==> config.mk <==
export PLATFORM = asap7
export DESIGN_NAME = pmic_rail_sequencer
export DESIGN_NICKNAME = d
export VERILOG_FILES = /design/src/rtl/pmic_pkg.sv /design/src/rtl/pmic_delay_timer.sv /design/src/rtl/pmic_rail_sequencer.sv
export SDC_FILE = /design/constraint.sdc
export NUM_CORES = 1
export LEC_CHECK = 0
export BUFFER_PORTS_ARGS = -buffer_cell BUFx2_ASAP7_75t_R
export CAP_MARGIN = 5
export CORE_ASPECT_RATIO = 1.1
export CORE_MARGIN = 1
export CORE_UTILIZATION = 61
export CORNER = TC
export CTS_CLUSTER_SIZE = 20
export DETAILED_ROUTE_END_ITERATION = 10
export MAX_ROUTING_LAYER = M5
export PLACE_DENSITY_LB_ADDON = 0.2
export SLEW_MARGIN = 20
export SYNTH_ARGS = -nofsm -noshare
export SYNTH_HDL_FRONTEND = slang
export SYNTH_SLANG_ARGS = --single-unit
==> constraint.sdc <==
# times in ps, capacitances in fF
create_clock -name clk -period 435 [get_ports clk]
set_input_delay 87 -clock clk [delete_from_list [all_inputs] [get_ports clk]]
set_output_delay 87 -clock clk [all_outputs]
set_load 0.5 [all_outputs]
==> src/rtl/pmic_pkg.sv <==
// Shared types and constants for the PMIC rail sequencer.
package pmic_pkg;

    localparam int unsigned RAIL_IDX_W = 3;

    typedef enum logic [2:0] {
        ST_OFF,
        ST_PWR_UP,
        ST_ON,
        ST_PWR_DN,
        ST_FAULT
    } state_e;

    typedef enum logic {
        PH_WAIT_PG,
        PH_SETTLE
    } phase_e;

    localparam logic [1:0] FC_NONE       = 2'd0;
    localparam logic [1:0] FC_PG_TIMEOUT = 2'd1;
    localparam logic [1:0] FC_PG_LOST    = 2'd2;
    localparam logic [1:0] FC_LOW_BAT    = 2'd3;

endpackage

==> src/rtl/pmic_delay_timer.sv <==
// Saturating up-counter used for power-good timeout, settle and power-down gaps.
module pmic_delay_timer #(
    parameter int unsigned TMR_W = 16
) (
    input  logic             clk,
    input  logic             reset,
    input  logic             load,
    input  logic             en,
    output logic [TMR_W-1:0] value
);

    logic [TMR_W-1:0] value_q;

    always_ff @(posedge clk) begin
        if (reset) begin
            value_q <= '0;
        end else if (load) begin
            value_q <= '0;
        end else if (en && (value_q != '1)) begin
            value_q <= value_q + TMR_W'(1);
        end
    end

    assign value = value_q;

endmodule

==> src/rtl/pmic_rail_sequencer.sv <==
// Sequences NUM_RAILS LDO enables up in order and down in reverse, with power-good supervision.
module pmic_rail_sequencer
    import pmic_pkg::*;
#(
    parameter int unsigned NUM_RAILS  = 3,
    parameter int unsigned TMR_W      = 16,
    parameter int unsigned RAMP_DLY   = 1000,
    parameter int unsigned PG_TIMEOUT = 2000
) (
    input  logic                  clk,
    input  logic                  reset,
    input  logic                  on_off,
    input  logic                  low_bat,
    input  logic                  low_pow,
    input  logic [NUM_RAILS-1:0]  rail_pg,
    output logic [NUM_RAILS-1:0]  rail_en,
    output logic                  mux_sel,
    output logic                  ready,
    output logic                  fault,
    output logic [1:0]            fault_code,
    output logic [RAIL_IDX_W-1:0] rail_idx
);

    if (NUM_RAILS < 1 || NUM_RAILS > 8 || TMR_W < 2 || TMR_W > 31 ||
        RAMP_DLY < 1 || 64'(RAMP_DLY) >= (64'd1 << TMR_W) ||
        PG_TIMEOUT <= RAMP_DLY || 64'(PG_TIMEOUT) >= (64'd1 << TMR_W)) begin : g_param_check
        $error("pmic_rail_sequencer: parameter out of range");
    end

    localparam logic [TMR_W-1:0]      SETTLE_LAST = TMR_W'(RAMP_DLY - 1);
    localparam logic [TMR_W-1:0]      PG_LAST     = TMR_W'(PG_TIMEOUT - 1);
    localparam logic [RAIL_IDX_W-1:0] LAST_IDX    = RAIL_IDX_W'(NUM_RAILS - 1);

    state_e                  state_q, state_d;
    phase_e                  phase_q, phase_d;
    logic [RAIL_IDX_W-1:0]   idx_q, idx_d;
    logic [NUM_RAILS-1:0]    rail_en_q, rail_en_d;
    logic                    mux_q, mux_d;
    logic                    ready_q, ready_d;
    logic                    fault_q, fault_d;
    logic [1:0]              code_q, code_d;
    logic                    tmr_load, tmr_en;
    logic [TMR_W-1:0]        tmr_value;

    logic [NUM_RAILS-1:0]    cur_oh, nxt_oh, prv_oh, below, up_mask;
    logic                    pg_cur, pg_lost_up;

    pmic_delay_timer #(.TMR_W(TMR_W)) u_timer (
        .clk   (clk),
        .reset (reset),
        .load  (tmr_load),
        .en    (tmr_en),
        .value (tmr_value)
    );

    always_ff @(posedge clk) begin
        if (reset) begin
            state_q   <= ST_OFF;
            phase_q   <= PH_WAIT_PG;
            idx_q     <= '0;
            rail_en_q <= '0;
            mux_q     <= 1'b0;
            ready_q   <= 1'b0;
            fault_q   <= 1'b0;
            code_q    <= FC_NONE;
        end else begin
            state_q   <= state_d;
            phase_q   <= phase_d;
            idx_q     <= idx_d;
            rail_en_q <= rail_en_d;
            mux_q     <= mux_d;
            ready_q   <= ready_d;
            fault_q   <= fault_d;
            code_q    <= code_d;
        end
    end

    // Rails already up: everything below idx, plus idx itself once its pg has been seen.
    always_comb begin
        cur_oh = '0;
        nxt_oh = '0;
        prv_oh = '0;
        below  = '0;
        for (int unsigned i = 0; i < NUM_RAILS; i++) begin
            cur_oh[i] = (i == 32'(idx_q));
            nxt_oh[i] = (i == 32'(idx_q) + 1);
            prv_oh[i] = (i + 1 == 32'(idx_q));
            below[i]  = (i < 32'(idx_q));
        end
        up_mask    = below | ((phase_q == PH_SETTLE) ? cur_oh : '0);
        pg_cur     = |(rail_pg & cur_oh);
        pg_lost_up = |(~rail_pg & up_mask);
    end

    always_comb begin
        state_d   = state_q;
        phase_d   = phase_q;
        idx_d     = idx_q;
        rail_en_d = rail_en_q;
        ready_d   = ready_q;
        fault_d   = fault_q;
        code_d    = code_q;
        tmr_load  = 1'b0;
        tmr_en    = 1'b0;

        unique case (state_q)
            ST_OFF: begin
                if (on_off && !low_bat) begin
                    state_d   = ST_PWR_UP;
                    phase_d   = PH_WAIT_PG;
                    idx_d     = '0;
                    rail_en_d = NUM_RAILS'(1);
                    tmr_load  = 1'b1;
                end else if (on_off) begin
                    code_d = FC_LOW_BAT;
                end else begin
                    code_d = FC_NONE;
                end
            end
            ST_PWR_UP: begin
                tmr_en = 1'b1;
                if (pg_lost_up) begin
                    state_d   = ST_FAULT;
                    rail_en_d = '0;
                    fault_d   = 1'b1;
                    ready_d   = 1'b0;
                    code_d    = FC_PG_LOST;
                end else if (phase_q == PH_WAIT_PG && !pg_cur && tmr_value == PG_LAST) begin
                    state_d   = ST_FAULT;
                    rail_en_d = '0;
                    fault_d   = 1'b1;
                    ready_d   = 1'b0;
                    code_d    = FC_PG_TIMEOUT;
                end else if (low_bat || !on_off) begin
                    state_d   = ST_PWR_DN;
                    rail_en_d = rail_en_q & ~cur_oh;
                    tmr_load  = 1'b1;
                    if (low_bat) begin
                        code_d = FC_LOW_BAT;
                    end
                end else if (phase_q == PH_WAIT_PG) begin
                    if (pg_cur) begin
                        phase_d  = PH_SETTLE;
                        tmr_load = 1'b1;
                    end
                end else if (tmr_value == SETTLE_LAST) begin
                    if (idx_q == LAST_IDX) begin
                        state_d = ST_ON;
                        ready_d = 1'b1;
                    end else begin
                        idx_d     = idx_q + RAIL_IDX_W'(1);
                        rail_en_d = rail_en_q | nxt_oh;
                        phase_d   = PH_WAIT_PG;
                        tmr_load  = 1'b1;
                    end
                end
            end
            ST_ON: begin
                if (|(~rail_pg)) begin
                    state_d   = ST_FAULT;
                    rail_en_d = '0;
                    fault_d   = 1'b1;
                    ready_d   = 1'b0;
                    code_d    = FC_PG_LOST;
                end else if (low_bat || !on_off) begin
                    state_d   = ST_PWR_DN;
                    rail_en_d = rail_en_q & ~cur_oh;
                    ready_d   = 1'b0;
                    tmr_load  = 1'b1;
                    if (low_bat) begin
                        code_d = FC_LOW_BAT;
                    end
                end
            end
            ST_PWR_DN: begin
                tmr_en = 1'b1;
                if (low_bat) begin
                    code_d = FC_LOW_BAT;
                end
                if (tmr_value == SETTLE_LAST) begin
                    if (idx_q != '0) begin
                        idx_d     = idx_q - RAIL_IDX_W'(1);
                        rail_en_d = rail_en_q & ~prv_oh;
                        tmr_load  = 1'b1;
                    end else begin
                        state_d = ST_OFF;
                    end
                end
            end
            ST_FAULT: begin
                if (!on_off) begin
                    state_d = ST_OFF;
                    fault_d = 1'b0;
                    code_d  = FC_NONE;
                end
            end
            default: begin
                state_d = ST_OFF;
            end
        endcase

        mux_d = (state_d == ST_OFF) ? 1'b0 : low_pow;
    end

    always_comb begin
        rail_en    = rail_en_q;
        mux_sel    = mux_q;
        ready      = ready_q;
        fault      = fault_q;
        fault_code = code_q;
        rail_idx   = idx_q;
    end

endmodule

==> metrics.txt, run 1 <==
CTS tree built; Hold Crit Endpoint ready$_SDFFE_PP0P_; core area 53.1 um2; clk buf depth 2; endpoints failing setup 0; Placed Cells ~340; Vias 2523; setup tns final 0 ps; ys async rst share 0; switching pwr around 65 uW; Worst R2R End u_timer.value[3]$_SDFFE_PP0P_; gr usage total 0.119; pwr/cell area a little over 6000 nW/um2; Worst-Skew Late Latency ~52 ps; layout cell share with drive strength beyond 1 0.341; worst setup path category flop to flop; dpl ws 74.2 ps; final worst-path setup slack around 70 ps; Post-CTS Setup Inserts 0; FF-to-FF Start rail_idx[0]$_SDFFE_PP0P_; crit-path max FO 16; critical path arrival ~420 ps; # resized after CTS 0; Seq/Total Area, Yosys 0.268; measured slew at the worst slew-check pin about 120 ps; global-route wire length before repair around 1.0 mm; Mapped Cells between 200 and 300; Final HPWL DP a little under 500 um; Yosys cell types 44; achievable frequency roughly 2700 MHz; outcome completed; hold slack approximately 51 ps; Layout Cells excl Fill ~350; flop-to-flop setup slack ~70 ps; startpoint types flop; chip height around 9.8 um; minimum clock period around 360 ps; GRT Residual Overflow 0; hold_buf cts 0; Worst Path Required approximately 490 ps; Post-route DRC 0; combinational group share of total power 0.241; post-route antenna net violation count 0; Max VDD drop about 1.5 mV; RSZ-0062 raised after global routing no; CP Capture Type flop; PortBufs 18; Flop pwr share 0.414; static leakage 33.1 nW; H-tree depth 2; clock network fraction of design power 0.344; Ys Warns 1; clk sinks 31; final wirelength around 640 um; P_int between 150 and 200 uW; Area contributors post-synth DFFHQNx1 27%, NAND2x1 5.4%, AND2x2 5.2%, AND3x1 4.1%, OA211x2 4.1%; Main synth FF type DFFHQNx1; die area about 89 um2; Synth top area share 0.268; Avg Synthesized Cell Area ~0.12 um2; Tcrit/Tclk final 0.839; Worst-path clk slew around 32 ps; synth cell count leaders 31 x DFFHQNx1, 28 x INVx1, 21 x NAND2x1; largest net degree at the start of global routing 17; Root Buffer BUFx2; relative slew slack 0.626; FP Rows 28; Worst R2R Path Depth 6; Starting DRT DRC Count 75; net count after synthesis around 280; Area Overhead vs Synth 9.02%; antenna cell count 0; Max Slew Vio Count 0; Sw Share 0.287; Wirelength per Cell between 1.5 and 2 um; Clock Skew 4.98 ps; Max-Cap Viols 0; Pre-antenna DRT Iters 4; hold path depth 2; routability cong. 0.631; initial core utilization 0.637; nets between 200 and 300; vias in the first global route between 2k and 2.5k; Die W 9.10 um; I/O pin count 19; Hold/Removal Path Class input port to flop; final hold vios 0; Synth area leader DFFHQNx1; Via density 7.29; CTS buffer count 5; area of the mapped netlist ~34 um2; most common cell in the netlist DFFHQNx1; Min-Delay Startpoint reset; #FFs+latches synth 31
power by group through the flow:
stage | Combinational, mW | Clock, mW | Sequential [mW]
after floorplan | 0.0486 | 0 | 0.0955
after global placement | 0.0534 | 0 | 0.0968
after detailed placement | 0.0537 | 0 | 0.0968
after CTS | 0.0538 | 0.0769 | 0.0931
after global routing | 0.0564 | 0.0792 | 0.0934
final | 0.0542 | 0.0773 | 0.0931
worst max-delay path by stage:
stage	start	to	slack, ps	depth (start not counted)
2_1_floorplan	u_timer.value[2]$_SDFFE_PP0P_	u_timer.value[12]$_SDFFE_PP0P_	107	7
3_3_place_gp	rail_pg[1]	u_timer.value[3]$_SDFFE_PP0P_	77	7
3_5_place_dp	rail_pg[1]	u_timer.value[14]$_SDFFE_PP0P_	74	7
4_1_cts	rail_idx[0]$_SDFFE_PP0P_	u_timer.value[14]$_SDFFE_PP0P_	77	6
5_1_grt	rail_idx[0]$_SDFFE_PP0P_	u_timer.value[14]$_SDFFE_PP0P_	60	6
6_report	rail_idx[0]$_SDFFE_PP0P_	u_timer.value[3]$_SDFFE_PP0P_	70	6
kinds of logic after synthesis:
group                  share of synthesized area
AND/OR/NAND/NOR                            0.361
AO/OA/AOI/OAI                              0.265
buffers and inverters                     0.0773
flip-flops                                 0.268
XOR/XNOR                                  0.0293
metal layers:
metal	wire (um)	share of wire	track usage
M6	0	0	-
M2	210	0.33	0.181
M7	0	0	-
M4	57	0.089	0.0259
M3	348	0.55	0.205
M5	21	0.033	0.0265
flip-flops by register name (all words and copies together) (netlist names):
register and flops:
u_timer.value 16, rail_en 3, rail_idx 3, state_q 3
fault_code 2, fault 1, mux_sel 1, phase_q 1
ready 1
cell usage in the layout (no fill, tap or decap), types with 5 or more instances in the layout:
cell type / instances
BUFx2: 24
OR3x1: 16
OR5x1: 8
INVx1: 28
OAI21x1: 8
OA211x2: 12
AND3x1: 16
AO21x1: 13
AOI221x1: 5
NOR2x1: 9
AND2x2: 20
OA21x2: 8
NAND2x1: 21
DFFHQNx1: 31
OR4x1: 8
OR2x2: 10
layout make-up:
class                      count  area [um2]
inverter                      29        1.28
timing repair buffer          22        1.66
fill                         300        16.2
sequential                    31        9.04
clock buffer                   8        1.08
multi-input combinational    200        22.1
tap                           56        1.63
worst max-delay path, cell delays in order (launching register included):
cell      delay [ps]
DFFHQNx1         101
INVx1             47
AO211x2           47
AOI211x1          30
OA22x2            37
OA21x2            42
OA211x2           52
per-stage QoR:
step,power [mW],util,area [um2]
after floorplan,0.144,-,33.8
after global placement,0.150,0.674,35.8
after detailed placement,0.150,0.674,35.8
after CTS,0.224,0.694,36.8
after global routing,0.229,0.694,36.8
final,0.225,0.694,36.8
Power figures use the tool's default switching activity.
==> inputs of run 2 (changes only) <==
--- a/config.mk
+++ b/config.mk
@@ -9,7 +9,7 @@
 export CAP_MARGIN = 5
 export CORE_ASPECT_RATIO = 1.1
 export CORE_MARGIN = 1
-export CORE_UTILIZATION = 61
+export CORE_UTILIZATION = 55
 export CORNER = TC
 export CTS_CLUSTER_SIZE = 20
 export DETAILED_ROUTE_END_ITERATION = 10
==> constraint.sdc (replaced) <==
# times in ps, capacitances in fF
create_clock -name clk -period 330 [get_ports clk]
set_input_delay 66 -clock clk [delete_from_list [all_inputs] [get_ports clk]]
set_output_delay 66 -clock clk [all_outputs]
set_load 0.5 [all_outputs]
==> metrics.txt, run 2 (same netlist as run 1, synthesis figures left out) <==
critical path arrival 375 ps (-41 ps); flop-to-flop setup slack 6 ps (-64 ps); Post-route DRC 0 (unchanged); Tcrit/Tclk final 0.981 (+0.142); most common cell after layout, fill and taps aside DFFHQNx1; Worst R2R Path Depth 6 (unchanged); antenna cell count 0 (unchanged); initial core utilization 0.564 (-0.0728); final hold vios 0 (unchanged); endpoints failing setup 0 (unchanged); post-route antenna net violation count 0 (unchanged); Clock Skew 5.42 ps (+0.437 ps); Final HPWL DP 545 um (+11%); die area 96.8 um2 (+8.5%); I/O pin count 19 (unchanged); achievable frequency 3090 MHz (+13%); gr usage total 0.119 (-0.000151); chip height 10.2 um (+4.2%); measured slew at the worst slew-check pin 75.2 ps (-44.5 ps); Largest register FFs 16 (unchanged); Total Power 296 uW (+32%); Max Slew Vio Count 0 (unchanged); Hold Crit Endpoint ready$_SDFFE_PP0P_; Min-Delay Startpoint reset; hold_buf cts 0 (unchanged); static leakage 37.4 nW (+13%); final wirelength 686 um (+7.5%); routability cong. 0.645 (+2.1%); Max VDD drop 2.91 mV (+100%); GRT Residual Overflow 0 (unchanged); relative slew slack 0.765 (+0.139); largest net degree at the start of global routing 17 (unchanged); Worst Path Required 381 ps (-105 ps); clk buf depth 2 (unchanged); core area 59.9 um2 (+13%); vias in the first global route 2480 (+3.6%); Area Overhead vs Synth 15.2%; Worst-path clk slew 33 ps (+2 ps); FP Rows 30 (+7.1%); hold slack 28.0 ps (-23.3 ps); # resized after CTS 0 (unchanged); outcome completed; Worst-Skew Late Latency 53 ps (about the same); crit path from rail_idx[2]$_SDFFE_PP0P_; Hold/Removal Path Class input port to flop; FF-to-FF Start rail_idx[2]$_SDFFE_PP0P_; Worst R2R End fault$_SDFFE_PP0P_; global-route wire length before repair 1.11 mm (+6.6%); crit-path max FO 9 (-7); layout cell share with drive strength beyond 1 0.390 (+0.0484); most frequent cells in the layout 31 x DFFHQNx1, 28 x INVx1, 27 x BUFx3; minimum clock period 324 ps (-41.1 ps); Vias 2642 (+4.7%); CTS tree built; pwr/cell area 7620 nW/um2 (+25%); setup tns final 0 ps (unchanged); nets 320 (+7.7%); Pre-antenna DRT Iters 4 (unchanged); Root Buffer BUFx2; Wirelength per Cell 1.84 um (-0.26%); worst setup path category flop to flop; Via density 7.08 (-2.9%); Post-CTS Setup Inserts 0 (unchanged); dpl ws 9.00 ps (-65.2 ps); PortBufs 18 (unchanged); startpoint types flop; CTS buffer count 5 (unchanged); clk sinks 31 (unchanged); Starting DRT DRC Count 53 (-29%); RSZ-0062 raised after global routing no; hold path depth 2 (unchanged); Max-Cap Viols 0 (unchanged); CP Capture Type flop; Die W 9.47 um (+4.1%); Core Util, Final 0.649 (-0.0446); final worst-path setup slack 6.22 ps (-63.9 ps); H-tree depth 2 (unchanged)
## run 2: worst max path at each step
stage                                     endpoint  slack (ps)  depth (start not counted)
CTS                 u_timer.value[14]$_SDFFE_PP0P_          10                          6
floorplan           u_timer.value[12]$_SDFFE_PP0P_           2                          7
finish                          fault$_SDFFE_PP0P_           6                          6
detailed placement              fault$_SDFFE_PP0P_           9                          7
global route        u_timer.value[14]$_SDFFE_PP0P_           1                          6
global placement                fault$_SDFFE_PP0P_          11                          7
## run 2: area by class of cell
type / count / area, um2
Inverter: 29 / 1.28
Timing Repair Buffer: 45 / 3.67
Fill cell: 312 / 21.0
Clock buffer: 8 / 1.04
Sequential cell: 31 / 9.04
Multi-Input combinational cell: 200 / 22.1
Tap cell: 60 / 1.75
## run 2: critical path, stage by stage, from the launching register on
cell	delay, ps
DFFHQNx1	85
AND4x1	43
NOR2x1	19
OR4x1	55
OR2x2	42
OA211x2	44
OA211x2	32
## run 2: report_power, final
group	switching (mW)	internal, mW	total, mW
registers	0.00412	0.118	0.122
logic	0.0405	0.0357	0.0762
clock network	0.0420	0.0563	0.0983
## run 2: through the flow
step                      cells  area, um2
after CTS                   373       38.9
final                       373       38.9
after global routing        373       38.9
after detailed placement    365       37.9
after floorplan             274       33.8
after global placement      365       37.9
## run 2: routing by layer
layer	vias up	wire, um	global-route usage
M1	1066	-	-
M7	-	0	-
M6	0	0	-
M3	161	368	0.205
M2	1379	236	0.182
M5	0	26	0.0290
M4	36	53	0.0244
==> inputs of run 3 (changes only) <==
--- a/config.mk
+++ b/config.mk
@@ -18,4 +18,6 @@
 export SLEW_MARGIN = 20
 export SYNTH_ARGS = -nofsm -noshare
 export SYNTH_HDL_FRONTEND = slang
+export SYNTH_HIERARCHICAL = 1
+export SYNTH_MINIMUM_KEEP_SIZE = 0
 export SYNTH_SLANG_ARGS = --single-unit
==> metrics.txt, run 3 <==
outcome finished, violations left; failing checks setup timing; Tcrit/Tclk final 1.07 (+0.0924); measured slew at the worst slew-check pin 72.4 ps (-2.73 ps); WL M2 255 um (+8.1%); synth cell count leaders 43 x INVx1, 31 x DFFHQNx1, 25 x AO21x1; H-tree depth 2 (unchanged); Root Buffer BUFx2; CTS buffer count 5 (unchanged); Max VDD drop 1.47 mV (-49%); WL M4 44 um (-17%); most common cell after layout, fill and taps aside BUFx3; Filler Cell Count 348 (+12%); Vias 2847 (+7.8%); static leakage 43.6 nW (+17%); achievable frequency 2820 MHz (-8.6%); largest net degree at the start of global routing 12 (-5); initial core utilization 0.561 (-0.00292); global-route wire length before repair 1.15 mm (+3.3%); M3 wire length 372 um (+1.1%); area of the mapped netlist 33.6 um2 (-0.52%); Area contributors post-synth DFFHQNx1 27%, AO21x1 6.5%, AND3x1 6.2%, INVx1 5.6%, OA211x2 4.9%; Seq/Total Area, Yosys 0.269 (+0.00139); final wirelength 693 um (+1.0%); Main synth FF type DFFHQNx1; chip height 10.2 um (-0.21%); Total Power 268 uW (-9.6%); Max-Cap Viols 0 (unchanged); Final HPWL DP 552 um (+1.2%); Synth area leader DFFHQNx1; Worst-Skew Late Latency 52 ps (about the same); crit-path max FO 7 (-2); PortBufs 18 (unchanged); Worst-path clk slew 32 ps (about the same); top sig layer M5; nets 377 (+18%); FP Rows 30 (unchanged); Yosys cell types 40 (-9.1%); Worst R2R End u_timer/value[9]$_SDFFE_PP0P_; critical path arrival 403 ps (+28 ps); Ys Warns 33 (+32); CP cell instances BUFx6f, BUFx6f, OA211x2, OR3x2, AO21x1, OR2x2, OAI21x1, AO22x2, NOR2x2, OA21x2, OA211x2; final worst-path setup slack -24.3 ps (-30.5 ps); setup tns final -151 ps (-151 ps); Die W 9.45 um (-0.20%); Min-Delay Startpoint reset; multi-input logic area 21.4 um2 (-3.2%); Starting DRT DRC Count 45 (-15%); Max Slew Vio Count 0 (unchanged); Mapped Cells 292 (+6.6%); #FFs+latches synth 31 (unchanged); crit-path max cell delay 58 ps (-28 ps); hold path depth 2 (unchanged); RSZ-0062 raised after global routing yes; most common cell in the netlist INVx1; Worst R2R Path Depth 11 (+5); CTS tree built; Largest register FFs 16 (unchanged); Worst Path Required 379 ps (-3 ps); flop-to-flop setup slack -24 ps (-31 ps); clk sinks 31 (unchanged); Avg Synthesized Cell Area 0.115 um2 (-6.7%); ys async rst share 0 (unchanged); Wirelength per Cell 1.61 um (-12%); vias in the first global route 2753 (+11%); die area 96.4 um2 (-0.41%); relative slew slack 0.774 (+0.00853); FF-to-FF Start rail_idx[1]$_SDFFE_PP0P_; gr usage total 0.121 (+0.00158); net count after synthesis 300 (+6.4%); post-route antenna net violation count 0 (unchanged); antenna cell count 0 (unchanged); GRT Residual Overflow 0 (unchanged); Hold Crit Endpoint rail_idx[0]$_SDFFE_PP0P_; register area 9.04 um2 (unchanged); core area 59.9 um2 (unchanged); minimum clock period 354 ps (+30.5 ps); routability cong. 0.648 (+0.53%); final hold vios 0 (unchanged); Clock Skew 5.45 ps (+0.0361 ps); worst setup path category flop to flop; most frequent cells in the layout 62 x BUFx3, 43 x INVx1, 31 x DFFHQNx1; clk buf depth 2 (unchanged); Via density 6.62 (-6.5%); startpoint types flop; Pre-antenna DRT Iters 3 (-1); I/O pin count 19 (unchanged); pwr/cell area 6390 nW/um2 (-16%); hold_buf cts 0 (unchanged); layout cell share with drive strength beyond 1 0.411 (+0.0210); Post-route DRC 0 (unchanged); endpoints failing setup 12 (+12); critical path's slowest cell DFFHQNx1; Hold/Removal Path Class input port to flop; Synth top area share 0.269 (+0.00139); Area Overhead vs Synth 24.7%; CP Capture Type flop
==> run 3: changes by cell type after synthesis, moves of 7 or more <==
cell	before	now
INVx1	28	43
OA21x2	8	15
NOR2x1	9	16
AND3x1	16	24
AO21x1	13	25
AND2x2	20	9
==> run 3: repair_timing <==
action                                  in CTS  in global routing
gates resized for setup                      1                  2
setup buffers                                3                  3
endpoints found under the setup margin      12                 19
pin swaps                                    1                 10
cloned                                       1                  0
==> run 3: final cells by class <==
| type | count | share of cell area |
|---|---|---|
| multi-input combinational | 204 | 0.511 |
| sequential | 31 | 0.216 |
| timing repair buffer | 82 | 0.168 |
| inverter | 45 | 0.0477 |
| tap | 60 | 0.0417 |
| clock buffer | 8 | 0.0160 |
==> run 3: worst max-delay path by stage <==
stage	start	endpoint	cells past startpoint
after floorplan	rail_idx[0]$_SDFFE_PP0P_	u_timer/value[8]$_SDFFE_PP0P_	11
after global placement	rail_pg[0]	u_timer/value[9]$_SDFFE_PP0P_	11
after detailed placement	rail_pg[0]	u_timer/value[9]$_SDFFE_PP0P_	11
after CTS	u_timer/value[1]$_SDFFE_PP0P_	u_timer/value[3]$_SDFFE_PP0P_	11
after global routing	u_timer/value[6]$_SDFFE_PP0P_	u_timer/value[9]$_SDFFE_PP0P_	12
final	rail_idx[1]$_SDFFE_PP0P_	u_timer/value[9]$_SDFFE_PP0P_	11
==> run 3: metal layers <==
metal / up-vias / GRT usage
M2: 1516 / 0.182
M3: 119 / 0.215
M1: 1189 / -
M4: 23 / 0.0185
M7: - / -
M6: 0 / -
M5: 0 / 0.0277
==> run 3: per-stage QoR <==
step | setup slack (ps) | std cells | util | hold slack [ps] | instance area [um2]
2_1_floorplan | -35.5 | 292 | - | 56.3 | 33.8
3_3_place_gp | -20.5 | 416 | 0.677 | 58.1 | 40.5
3_5_place_dp | -24.1 | 416 | 0.677 | 59.2 | 40.5
4_1_cts | -19.0 | 428 | 0.695 | 41.4 | 41.6
5_1_grt | -31.0 | 430 | 0.700 | 43.1 | 41.9
6_report | -24.3 | 430 | 0.700 | 44.4 | 41.9
==> run 3: report_power, final <==
part	switching (mW)	internal [mW]
combinational	0.0388	0.0406
clock	0.0396	0.0293
sequential	0.00290	0.117
==> run 3: kinds of logic (layout without fill, tap and decap cells) <==
| family | Yosys count | count (layout) | share of synthesized area |
|---|---|---|---|
| AOI/OAI and AO/OA | 86 | 86 | 0.298 |
| DFF | 31 | 31 | 0.269 |
| buffers and inverters | 58 | 135 | 0.102 |
| and+or+nand+nor | 117 | 118 | 0.331 |
==> run 3: critical path: cells and delay by family (launching register included) <==
family          cells  cell delay (ps)
compound gates      6              163
simple gates        3               88
flops               1               58
buf+inv             2               41
